[src/rtl/poly_ring_mul.sv]
// -----------------------------------------------------------------------------
// poly_ring_mul
//   Sequential schoolbook multiplier for polynomials over Z_Q, reduced either
//   negacyclically (x^N = -1) or cyclically (x^N = +1). One coefficient
//   multiply-accumulate is done per cycle, so a product takes N*N cycles.
//
// Ports
//   clk        clock, all state changes on the rising edge
//   rst_n      asynchronous active-low reset
//   in_valid   operand pair a_i/b_i/mode_i is valid
//   in_ready   high in IDLE; operands are taken on an edge with both high
//   a_i, b_i   N coefficients of CW bits, coefficient k at [k*CW +: CW]
//   mode_i     0 = negacyclic ring, 1 = cyclic ring
//   out_valid  r_o holds a completed product (DONE state)
//   out_ready  consumer takes r_o; the block returns to IDLE on that edge
//   r_o        product, packed like a_i, every coefficient in [0, Q-1]
//   busy       high while multiplying (CALC state)
//
// Parameters: N >= 2 coefficients, modulus Q >= 2, width CW with 2^CW > Q.
// -----------------------------------------------------------------------------
module poly_ring_mul #(
  parameter int N  = 4,
  parameter int Q  = 17,
  parameter int CW = 5
) (
  input  logic            clk,
  input  logic            rst_n,
  input  logic            in_valid,
  output logic            in_ready,
  input  logic [N*CW-1:0] a_i,
  input  logic [N*CW-1:0] b_i,
  input  logic            mode_i,
  output logic            out_valid,
  input  logic            out_ready,
  output logic [N*CW-1:0] r_o,
  output logic            busy
);

  localparam int IW = $clog2(N);
  localparam int PW = 2 * CW;   // full product width
  localparam int AW = CW + 1;   // holds acc + Q - p < 2Q without overflow

  localparam logic [CW-1:0] QC   = CW'(Q);
  localparam logic [PW-1:0] QP   = PW'(Q);
  localparam logic [AW-1:0] QA   = AW'(Q);
  localparam logic [IW:0]   NI   = (IW + 1)'(N);
  localparam logic [IW-1:0] LAST = IW'(N - 1);

  typedef enum logic [1:0] {
    S_IDLE,
    S_CALC,
    S_DONE
  } state_e;

  state_e          state_q, state_d;
  logic [CW-1:0]   a_q   [N];
  logic [CW-1:0]   a_d   [N];
  logic [CW-1:0]   b_q   [N];
  logic [CW-1:0]   b_d   [N];
  logic [CW-1:0]   acc_q [N];
  logic [CW-1:0]   acc_d [N];
  logic            mode_q, mode_d;
  logic [IW-1:0]   i_q, i_d;
  logic [IW-1:0]   j_q, j_d;
  logic [N*CW-1:0] r_q, r_d;

  // Datapath for the current (i, j) term.
  logic [PW-1:0]   prod;
  logic [CW-1:0]   p;
  logic [IW:0]     idx_sum;
  logic            wrap;
  logic [IW-1:0]   k;
  logic [AW-1:0]   sum;
  logic [CW-1:0]   acc_new;

  // NOTE: every variable assigned in an always_comb gets a value on every
  // path (defaults first), otherwise synthesis infers a latch.
  always_comb begin
    prod    = PW'(a_q[i_q]) * PW'(b_q[j_q]);
    p       = CW'(prod % QP);
    idx_sum = {1'b0, i_q} + {1'b0, j_q};
    wrap    = (idx_sum >= NI);
    k       = wrap ? IW'(idx_sum - NI) : IW'(idx_sum);
    // Subtraction is done as + (Q - p) so everything stays unsigned; p < Q
    // keeps Q - p positive and the sum below 2Q, so one conditional
    // subtract fully reduces it.
    if (wrap && !mode_q) begin
      sum = {1'b0, acc_q[k]} + QA - {1'b0, p};
    end else begin
      sum = {1'b0, acc_q[k]} + {1'b0, p};
    end
    acc_new = CW'((sum >= QA) ? sum - QA : sum);
  end

  always_comb begin
    state_d = state_q;
    a_d     = a_q;
    b_d     = b_q;
    acc_d   = acc_q;
    mode_d  = mode_q;
    i_d     = i_q;
    j_d     = j_q;
    r_d     = r_q;

    unique case (state_q)
      S_IDLE: begin
        if (in_valid) begin
          for (int c = 0; c < N; c++) begin
            // Inputs may exceed Q-1; reduce once here so the MAC only ever
            // sees canonical residues.
            a_d[c]   = a_i[c*CW +: CW] % QC;
            b_d[c]   = b_i[c*CW +: CW] % QC;
            acc_d[c] = '0;
          end
          mode_d  = mode_i;
          i_d     = '0;
          j_d     = '0;
          state_d = S_CALC;
        end
      end

      S_CALC: begin
        acc_d[k] = acc_new;
        if (j_q == LAST) begin
          j_d = '0;
          if (i_q == LAST) begin
            i_d     = '0;
            state_d = S_DONE;
            // The last term is still in flight, so the result is taken from
            // the accumulators with this cycle's update merged in.
            for (int c = 0; c < N; c++) begin
              r_d[c*CW +: CW] = (IW'(c) == k) ? acc_new : acc_q[c];
            end
          end else begin
            i_d = i_q + IW'(1);
          end
        end else begin
          j_d = j_q + IW'(1);
        end
      end

      S_DONE: begin
        if (out_ready) begin
          state_d = S_IDLE;
        end
      end

      default: state_d = S_IDLE;
    endcase
  end

  // NOTE: state registers use non-blocking assignments so every flop samples
  // values from before the edge, independent of statement order.
  always_ff @(posedge clk or negedge rst_n) begin
    if (!rst_n) begin
      state_q <= S_IDLE;
      mode_q  <= 1'b0;
      i_q     <= '0;
      j_q     <= '0;
      r_q     <= '0;
      // NOTE: the small coefficient arrays are reset element by element; an
      // aborted product must leave no residue in the accumulators, and the
      // operand copies are cleared as well so the state after reset is fully
      // defined.
      for (int c = 0; c < N; c++) begin
        a_q[c]   <= '0;
        b_q[c]   <= '0;
        acc_q[c] <= '0;
      end
    end else begin
      state_q <= state_d;
      a_q     <= a_d;
      b_q     <= b_d;
      acc_q   <= acc_d;
      mode_q  <= mode_d;
      i_q     <= i_d;
      j_q     <= j_d;
      r_q     <= r_d;
    end
  end

  assign in_ready  = (state_q == S_IDLE);
  assign busy      = (state_q == S_CALC);
  assign out_valid = (state_q == S_DONE);
  assign r_o       = r_q;

endmodule

[config.mk]
export PLATFORM = asap7
export DESIGN_NAME = poly_ring_mul
export DESIGN_NICKNAME = d
export VERILOG_FILES = /design/src/rtl/poly_ring_mul.sv
export SDC_FILE = /design/constraint.sdc
export NUM_CORES = 1
export LEC_CHECK = 0
export BUFFER_PORTS_ARGS = -buffer_cell BUFx4_ASAP7_75t_R
export CAP_MARGIN = 40
export CORE_UTILIZATION = 45
export CORNER = BC
export CTS_BUF_LIST = BUFx8_ASAP7_75t_R
export DETAILED_ROUTE_END_ITERATION = 7
export PLACE_DENSITY = 0.65
export REMOVE_ABC_BUFFERS = 1
export SLEW_MARGIN = 20
export SYNTH_ARGS = -nofsm -noshare
export SYNTH_HDL_FRONTEND = slang
export SYNTH_SLANG_ARGS = --single-unit
[constraint.sdc]
# times in ps, capacitances in fF
create_clock -name clk -period 1335 [get_ports clk]
set_input_delay 200.25 -clock clk [delete_from_list [all_inputs] [get_ports clk]]
set_output_delay 200.25 -clock clk [all_outputs]
set_load 2 [all_outputs]
==> results of run 1 <==
## path summary, 6_finish.rpt
path	slack, ps	depth (start not counted)	start	end
max	86	43	i_q[0]	acc_q[6]
min	38	1	a_q[14]	a_q[14]
max reg2reg	86	43	i_q[0]	acc_q[6]
min reg2reg	38	1	a_q[14]	a_q[14]
max in group asynchronous	1097	1	rst_n	a_q[4]
min in group asynchronous	168	1	rst_n	r_o[18]
## cell type report
cell class,count,area share [%]
well taps,118,2.59
inverters,96,3.20
multi-input cells,698,59.1
tie cells,87,2.86
clock inverters,7,0.669
flip-flops and latches,87,24.8
clock buffers,9,1.18
repair buffers,72,5.56
## layout by cell type, fill, tap and decap left out, types with 12 or more instances in the layout
cell,synthesis,layout
AO211x2,17,17
INVx1,94,94
OR2x2,26,26
NOR2x1,39,39
OR3x1,47,47
AND2x2,69,69
NAND2x1,76,76
TIEHIx1,1,87
NAND3x1,16,16
AOI21x1,20,20
AND3x1,23,23
BUFx4,0,67
OA21x2,72,72
AO21x1,56,56
OA211x2,40,40
XNOR2x2,33,33
FAx1,12,12
OAI21x1,47,47
XOR2x2,13,13
OR4x1,17,17
DFFASRHQNx1,87,87
## flip-flops by register name (all words and copies together), names as in the netlist
signal   flops
mode_q       1
acc_q       20
b_q         20
a_q         20
j_q          2
r_o         20
state_q      2
i_q          2
## critical path, delay by kind of cell (launching register included)
kind	cells	cell delay, ps
buffers and inverters	5	91
adder cells (fa/ha/maj)	6	231
XOR/XNOR	7	199
flip-flops	1	72
AO/OA/AOI/OAI	13	353
AND/OR/NAND/NOR	12	276
## cells in the mapped netlist, types with 23 or more instances
master	number	area share [%]
OR2x2	26	1.9
BUFx2	30	1.8
OR3x1	47	3.5
INVx1	94	3.5
OA211x2	40	3.9
OA21x2	72	6.2
DFFASRHQNx1	87	28
AO21x1	56	4.1
XNOR2x2	33	4.4
NOR2x1	39	2.9
AND2x2	69	5.1
OAI21x1	47	4.6
NAND2x1	76	5.6
AND3x1	23	1.7
## stage by stage
step / hold WS, ps / instance area [um2] / worst slack (ps) / util, %
after floorplan: 35.9 / 120 / 163 / -
after global placement: 37.6 / 130 / 110 / 50.5
after detailed placement: 37.8 / 130 / 92.6 / 50.6
after CTS: 37.9 / 133 / 87.9 / 51.5
after global routing: 39.2 / 133 / 39.6 / 51.5
final: 37.6 / 133 / 86.0 / 51.5
## metal layers
| metal | vias to the layer above | part of all wire [%] | GRT usage [%] | wire length (um) |
|---|---|---|---|---|
| M1 | 3340 | - | - | - |
| M2 | 4770 | 43 | 20.7 | 968 |
| M3 | 353 | 48 | 15.4 | 1080 |
| M4 | 45 | 6.2 | 1.61 | 139 |
| M5 | 0 | 1.9 | 1.57 | 42 |
| M6 | 0 | 0 | 0 | 0 |
| M7 | - | 0 | 0 | 0 |
## kinds of logic after synthesis
group	count (synthesis)
AOI/OAI and AO/OA	298
xor gates and xnor gates	51
adders and majority gates	20
buffers and inverters	134
DFF	87
other	1
and+or+nand+nor	329
==> metrics.md, run 1 <==
| Metric | Value |
|---|---|
| Initial Util | 46.1% |
| Antenna fix cells | 0 |
| Routed WL | 2230 um |
| Drt initial violations | 265 |
| Post-Synthesis Cells | 920 |
| Final Cycle Share | 93.6% |
| Reg area | 33.0 um2 |
| Die Width | 18.3 um |
| Core area | 258 um2 |
| Simple-gate portion of the synthesized area | 26.0% |
| Total global routing overflow | 0 |
| Worst skew pair latency | 43 ps |
| Unrepaired setup endpoints after global routing | false |
| Critical path arrival | 1277 ps |
| Share of layout cells above drive strength 1 | 35.9% |
| Synthesis-to-finish area growth | 11.7% |
| Nets | 1108 |
| Cts repair resizes | 0 |
| RD Place Congestion | 0.569 |
| Register area share after synthesis | 27.7% |
| Fill cells | 1412 |
| Initial DRT Pass Iterations | 4 |
| Synth async-reset ratio | 100% |
| Crit end category | flop |
| Htree depth | 3 |
| Final setup fails | 0 |
| CTS clock-pin slew for the worst setup and hold paths | 14 ps |
| TritonCTS clock tree | done |
| Row count | 59 |
| DRC errors left | 0 |
| Post-CTS Setup Inserts | 0 |
| Synth Register Bits | 87 |
| Vias/cell | 7.25 |
| Wire length per cell | 1.90 um |
| Adder-Cell Fraction of Synth Area | 2.94% |
| Post-CTS Hold Fix Bufs | 0 |
| Worst clock skew | 3.89 ps |
| # port buffers | 67 |
| Worst slew pin tran | 226 ps |
| Die height | 18.3 um |
| Type of origin of the critical path | flop |
| CTS Sinks | 87 |
| Netlist cell types | 46 |
| Via count | 8508 |
| Run status | complete, no violations |
| Kind of critical path | reg -> reg |
| Die area | 334 um2 |
| Complex-gate fraction of the synthesized area | 30.2% |
| Worst path slowest cell | DFFASRHQNx1 |
| WP data required | 1363 ps |
| Max Cap Violations | 0 |
| Root Buffer | BUFx8 |
| Post-DRT Antenna Nets | 0 |
| Slew headroom | 29.5% |
| Largest net degree at the start of global routing | 88 |
| Post-synthesis xor/xnor area fraction | 6.93% |
| # placed instances | 1158 |
| Syn avg cell area | 0.129 um2 |
| Io pins | 68 |
| Worst min path class | reg -> reg |
| Crit path max fanout | 12 |
| Multi-input logic area | 78.6 um2 |
| Setup TNS | 0 ps |
| Vias in the first global route | 7675 |
| Ys flop type | DFFASRHQNx1 |
| Minimum clock period | 1249 ps |
| Slew Limit Fails | 0 |
| Fmax | 801 MHz |
| Largest family of logic cells by synthesized area | compound AO/OA/AOI/OAI gates |
| First-pass GRT wire length | 3700 um |
| Max incr delay on CP | 72 ps |
| Num CTS Buffers | 9 |
| Warning count from the yosys run | 1 |
| Tot GR Track Use | 8.06% |
| Most used cell, CP | FAx1 |
| Cell Area, Synth | 119 um2 |
| Non-filler instance count after layout | 1174 |
| Fin. Hold Viols | 0 |
| DP HPWL | 1730 um |
| CTS max path bufs | 2 |
Power of run 1 is not shown: default switching activity piles up to over one toggle a cycle in this logic, so the estimate is an artifact.
==> run 2: changes to the inputs <==
- BUFFER_PORTS_ARGS: -buffer_cell BUFx4_ASAP7_75t_R -> -buffer_cell BUFx2_ASAP7_75t_R
==> metrics.md, run 2 (synthesis gave the netlist of run 1 again) <==
| Metric | Value |
|---|---|
| Type of origin of the critical path | flop |
| Initial DRT Pass Iterations | 4 (unchanged) |
| Initial Util | 46.1% (unchanged) |
| Most used cell, CP | FAx1 |
| Post-CTS Hold Fix Bufs | 0 (unchanged) |
| Tot GR Track Use | 7.90% (-0.16 points) |
| Antenna fix cells | 0 (unchanged) |
| Die height | 18.3 um (unchanged) |
| CTS clock-pin slew for the worst setup and hold paths | 16 ps (about the same) |
| Total global routing overflow | 0 (unchanged) |
| Row count | 59 (unchanged) |
| Pre-CTS WS | 95.0 ps (+2.42 ps) |
| Setup ws final | 84.2 ps (-1.84 ps) |
| Wire length per cell | 1.89 um (-0.53%) |
| Minimum clock period | 1251 ps (+1.84 ps) |
| Final setup fails | 0 (unchanged) |
| Die area | 334 um2 (unchanged) |
| Crit path max fanout | 19 (+7) |
| Worst min path class | reg -> reg |
| Num CTS Buffers | 9 (unchanged) |
| Root Buffer | BUFx8 |
| Util after Layout | 51.0% (-0.47 points) |
| CTS max path bufs | 2 (unchanged) |
| Vias in the first global route | 7588 (-1.1%) |
| Most frequent cells in the layout | INVx1, DFFASRHQNx1, TIEHIx1 |
| Htree depth | 3 (unchanged) |
| CTS Sinks | 87 (unchanged) |
| Io pins | 68 (unchanged) |
| Fmax | 799 MHz (-0.15%) |
| DP HPWL | 1730 um (about the same) |
| Post-DRT Antenna Nets | 0 (unchanged) |
| Routed WL | 2220 um (-0.45%) |
| Synthesis-to-finish area growth | 10.7% |
| Slew Limit Fails | 0 (unchanged) |
| DRC errors left | 0 (unchanged) |
| RD Place Congestion | 0.577 (+1.5%) |
| Worst skew pair latency | 43 ps (about the same) |
| Run status | complete, no violations |
| Final hold slack | 37.5 ps (-0.0721 ps) |
| Final Cycle Share | 93.7% (+0.14 points) |
| Critical path arrival | 1279 ps (+2 ps) |
| Via count | 8644 (+1.6%) |
| Fin. Hold Viols | 0 (unchanged) |
| Hold Path Stages | 1 (unchanged) |
| Multi-input logic area | 78.6 um2 (unchanged) |
| Max Cap Violations | 0 (unchanged) |
| Worst slew pin tran | 187 ps (-38.6 ps) |
| Setup TNS | 0 ps (unchanged) |
| Most common cell after layout, fill and taps aside | INVx1 |
| M2 wire length | 963 um (-0.52%) |
| M3 routed WL | 1050 um (-2.6%) |
| Kind of critical path | reg -> reg |
| Drt initial violations | 233 (-12%) |
| TritonCTS clock tree | done |
| Share of layout cells above drive strength 1 | 36.0% (+0.061 points) |
| Worst path slowest cell | DFFASRHQNx1 |
| Fill cells | 1406 (-0.42%) |
| Reg area | 33.0 um2 (unchanged) |
| Max incr delay on CP | 88 ps (+16 ps) |
| Die Width | 18.3 um (unchanged) |
| Vias/cell | 7.36 (+1.5%) |
| # port buffers | 67 (unchanged) |
| First-pass GRT wire length | 3620 um (-2.0%) |
| Reg2reg path depth | 43 (unchanged) |
| Nets | 1109 (+0.090%) |
| Largest net degree at the start of global routing | 52 (-41%) |
| Unrepaired setup endpoints after global routing | false |
| M4 WL post-DR | 156 um (+12%) |
| Cts repair resizes | 0 (unchanged) |
| Post-CTS Setup Inserts | 0 (unchanged) |
| Crit end category | flop |
| Slew headroom | 41.6% (+12 points) |
| Core area | 258 um2 (unchanged) |
| WP data required | 1363 ps (about the same) |
| Worst clock skew | 4.12 ps (+0.232 ps) |
==> run 2: cell count changes in the layout (fill, tap and decap cells not counted) <==
cell / change
INVx3: -1
INVx5: -3
BUFx2: +67
INVx4: +1
BUFx3: +1
CKINVDCx5p33: +3
CKINVDCx8: +1
BUFx4: -67
CKINVDCx6p67: -1
==> run 2: worst max-delay path: cells and delay by family, from the launching register on <==
family | cells | cell delay [ps]
compound gates | 12 | 319
simple gates | 13 | 291
fa+ha+maj | 6 | 232
xor+xnor | 7 | 198
buf+inv | 5 | 90
flops | 1 | 88
==> run 2: worst paths after layout <==
check / slack, ps / to / from
max in group asynchronous: 1049 / a_q[10] / rst_n
min in group asynchronous: 174 / r_o[18] / rst_n
worst max-delay path: 84 / acc_q[1] / j_q[1]
worst min-delay path: 38 / a_q[14] / a_q[14]
worst min register to register: 38 / a_q[14] / a_q[14]
worst max register to register: 84 / acc_q[1] / j_q[1]
==> run 2: layer usage <==
layer / GRT usage, % / share of wire [%] / vias to the layer above
M1: - / - / 3339
M2: 20.6 / 43 / 4901
M3: 14.9 / 47 / 362
M4: 1.43 / 7.0 / 42
M5: 1.71 / 2.2 / 0
M6: 0 / 0 / 0
M7: 0 / 0 / -
==> run 2: stage by stage <==
| stage | area (um2) | instances |
|---|---|---|
| CTS | 132 | 1175 |
| floorplan | 120 | 968 |
| finish | 132 | 1175 |
| global placement | 128 | 1158 |
| detailed placement | 129 | 1159 |
| global route | 132 | 1175 |
==> run 2: layout make-up <==
type                            count  share of cell area [%]
Tap cell                          118                    2.61
Clock inverter                      7                    1.16
Tie cell                           87                    2.89
Clock buffer                        9                    1.20
Inverter                           96                    3.23
Multi-Input combinational cell    698                    59.7
Timing Repair Buffer               73                    4.20
Sequential cell                    87                    25.0
Power of run 2 is left out for the same reason.
==> run 3: changes to the inputs <==
--- a/config.mk
+++ b/config.mk
@@ -12,3 +12,5 @@
 export CTS_BUF_LIST = BUFx8_ASAP7_75t_R
+export CTS_CLUSTER_DIAMETER = 15
 export DETAILED_ROUTE_END_ITERATION = 7
+export GPL_TIMING_DRIVEN = 0
 export PLACE_DENSITY = 0.65
==> constraint.sdc (replaced) <==
# times in ps, capacitances in fF
create_clock -name clk -period 1335 [get_ports clk]
set_input_delay 400.5 -clock clk [delete_from_list [all_inputs] [get_ports clk]]
set_output_delay 400.5 -clock clk [all_outputs]
set_load 2 [all_outputs]
==> metrics.md, run 3 (synthesis gave the netlist of run 1 again) <==
| Metric | Value |
|---|---|
| Minimum clock period | 1269 ps (+18.7 ps) |
| Slew headroom | 37.1% (-4.5 points) |
| Post-CTS Hold Fix Bufs | 0 (unchanged) |
| # port buffers | 67 (unchanged) |
| Vias/cell | 7.26 (-1.3%) |
| Largest net degree at the start of global routing | 52 (unchanged) |
| Kind of critical path | reg -> reg |
| Routed WL | 2180 um (-2.0%) |
| CTS clock-pin slew for the worst setup and hold paths | 13 ps (-2 ps) |
| Via count | 8521 (-1.4%) |
| Synthesis-to-finish area growth | 10.8% |
| Crit path buf inv count | 5 (unchanged) |
| Hold Path Stages | 1 (unchanged) |
| Initial DRT Pass Iterations | 3 (-1) |
| Number of cells on the critical path | 43 (unchanged) |
| Antenna fix cells | 0 (unchanged) |
| Row count | 59 (unchanged) |
| Unrepaired setup endpoints after global routing | false |
| Critical path arrival | 1297 ps (+18 ps) |
| Final Cycle Share | 95.1% (+1.4 points) |
| Die Width | 18.3 um (unchanged) |
| Initial Util | 46.1% (unchanged) |
| Root Buffer | BUFx8 |
| Run status | complete, no violations |
| Worst slew pin tran | 201 ps (+14.3 ps) |
| Fmax | 788 MHz (-1.5%) |
| Final hold slack | 37.2 ps (-0.335 ps) |
| CTS Sinks | 87 (unchanged) |
| Slew Limit Fails | 0 (unchanged) |
| Die height | 18.3 um (unchanged) |
| Post-DRT Antenna Nets | 0 (unchanged) |
| Drt initial violations | 200 (-14%) |
| WP data required | 1363 ps (about the same) |
| Wire length per cell | 1.85 um (-1.9%) |
| Total global routing overflow | 0 (unchanged) |
| Worst skew pair latency | 43 ps (about the same) |
| Setup TNS | 0 ps (unchanged) |
| Fin. Hold Viols | 0 (unchanged) |
| Die area | 334 um2 (unchanged) |
| Post-CTS Setup Inserts | 0 (unchanged) |
| Num CTS Buffers | 9 (unchanged) |
| DP HPWL | 1720 um (-0.41%) |
| Tot GR Track Use | 7.85% (-0.045 points) |
| Nets | 1109 (unchanged) |
| Fill cells | 1429 (+1.6%) |
| Worst path slowest cell | DFFASRHQNx1 |
| Worst min path class | reg -> reg |
| Core area | 258 um2 (unchanged) |
| First-pass GRT wire length | 3610 um (-0.28%) |
| Vias in the first global route | 7607 (+0.25%) |
| Crit end category | flop |
| Share of layout cells above drive strength 1 | 36.1% (+0.13 points) |
| Final setup fails | 0 (unchanged) |
| Most common cell after layout, fill and taps aside | INVx1 |
| Io pins | 68 (unchanged) |
| Reg2reg path depth | 43 (unchanged) |
| Type of origin of the critical path | flop |
| Cts repair resizes | 0 (unchanged) |
| Max Cap Violations | 0 (unchanged) |
| Most used cell, CP | FAx1 |
| Most frequent cells in the layout | INVx1, DFFASRHQNx1, TIEHIx1 |
| CP top delay family | compound AO/OA/AOI/OAI gates |
| Worst clock skew | 3.90 ps (-0.222 ps) |
| Htree depth | 3 (unchanged) |
| RD Place Congestion | 0.559 (-3.2%) |
| Crit path max fanout | 12 (-7) |
| CTS max path bufs | 2 (unchanged) |
| Max incr delay on CP | 74 ps (-14 ps) |
| TritonCTS clock tree | done |
| DRC errors left | 0 (unchanged) |
[run 3: metal layers]
| metal | wire (um) | share of wire [%] | global-route usage [%] | up-vias |
|---|---|---|---|---|
| M6 | 0 | 0 | 0 | 0 |
| M2 | 928 | 43 | 20.3 | 4761 |
| M7 | 0 | 0 | 0 | - |
| M4 | 160 | 7.4 | 1.31 | 46 |
| M3 | 1040 | 48 | 15.1 | 376 |
| M5 | 45 | 2.1 | 1.70 | 0 |
| M1 | - | - | - | 3338 |
[run 3: area by class of cell]
type	instances	area, um2	share of cell area (%)
Tie cell	87	3.81	2.89
Clock buffer	10	1.75	1.33
Clock inverter	5	0.714	0.542
Multi-Input combinational cell	698	78.7	59.6
Inverter	96	4.26	3.23
Timing Repair Buffer	73	6.27	4.75
Sequential cell	87	33.0	25.0
Tap cell	118	3.44	2.61
[run 3: final timing paths]
check                             to  slack (ps)    start
max                         acc_q[6]          66   i_q[0]
min                          b_q[19]          37  b_q[19]
max reg2reg                 acc_q[6]          66   i_q[0]
min reg2reg                  b_q[19]          37  b_q[19]
max in group asynchronous    a_q[13]         914    rst_n
min in group asynchronous  acc_q[19]         364    rst_n
[run 3: metrics by stage]
| step | cell area [um2] | worst slack (ps) | utilization, % | std cells |
|---|---|---|---|---|
| finish | 132 | 65.5 | 51.1 | 1174 |
| global route | 132 | 18.8 | 51.1 | 1174 |
| CTS | 132 | 65.2 | 51.1 | 1174 |
| detailed placement | 129 | 67.7 | 50.1 | 1159 |
| global placement | 128 | 73.2 | 49.6 | 1153 |
| floorplan | 120 | 163 | - | 968 |
Power of run 3 is left out for the same reason.
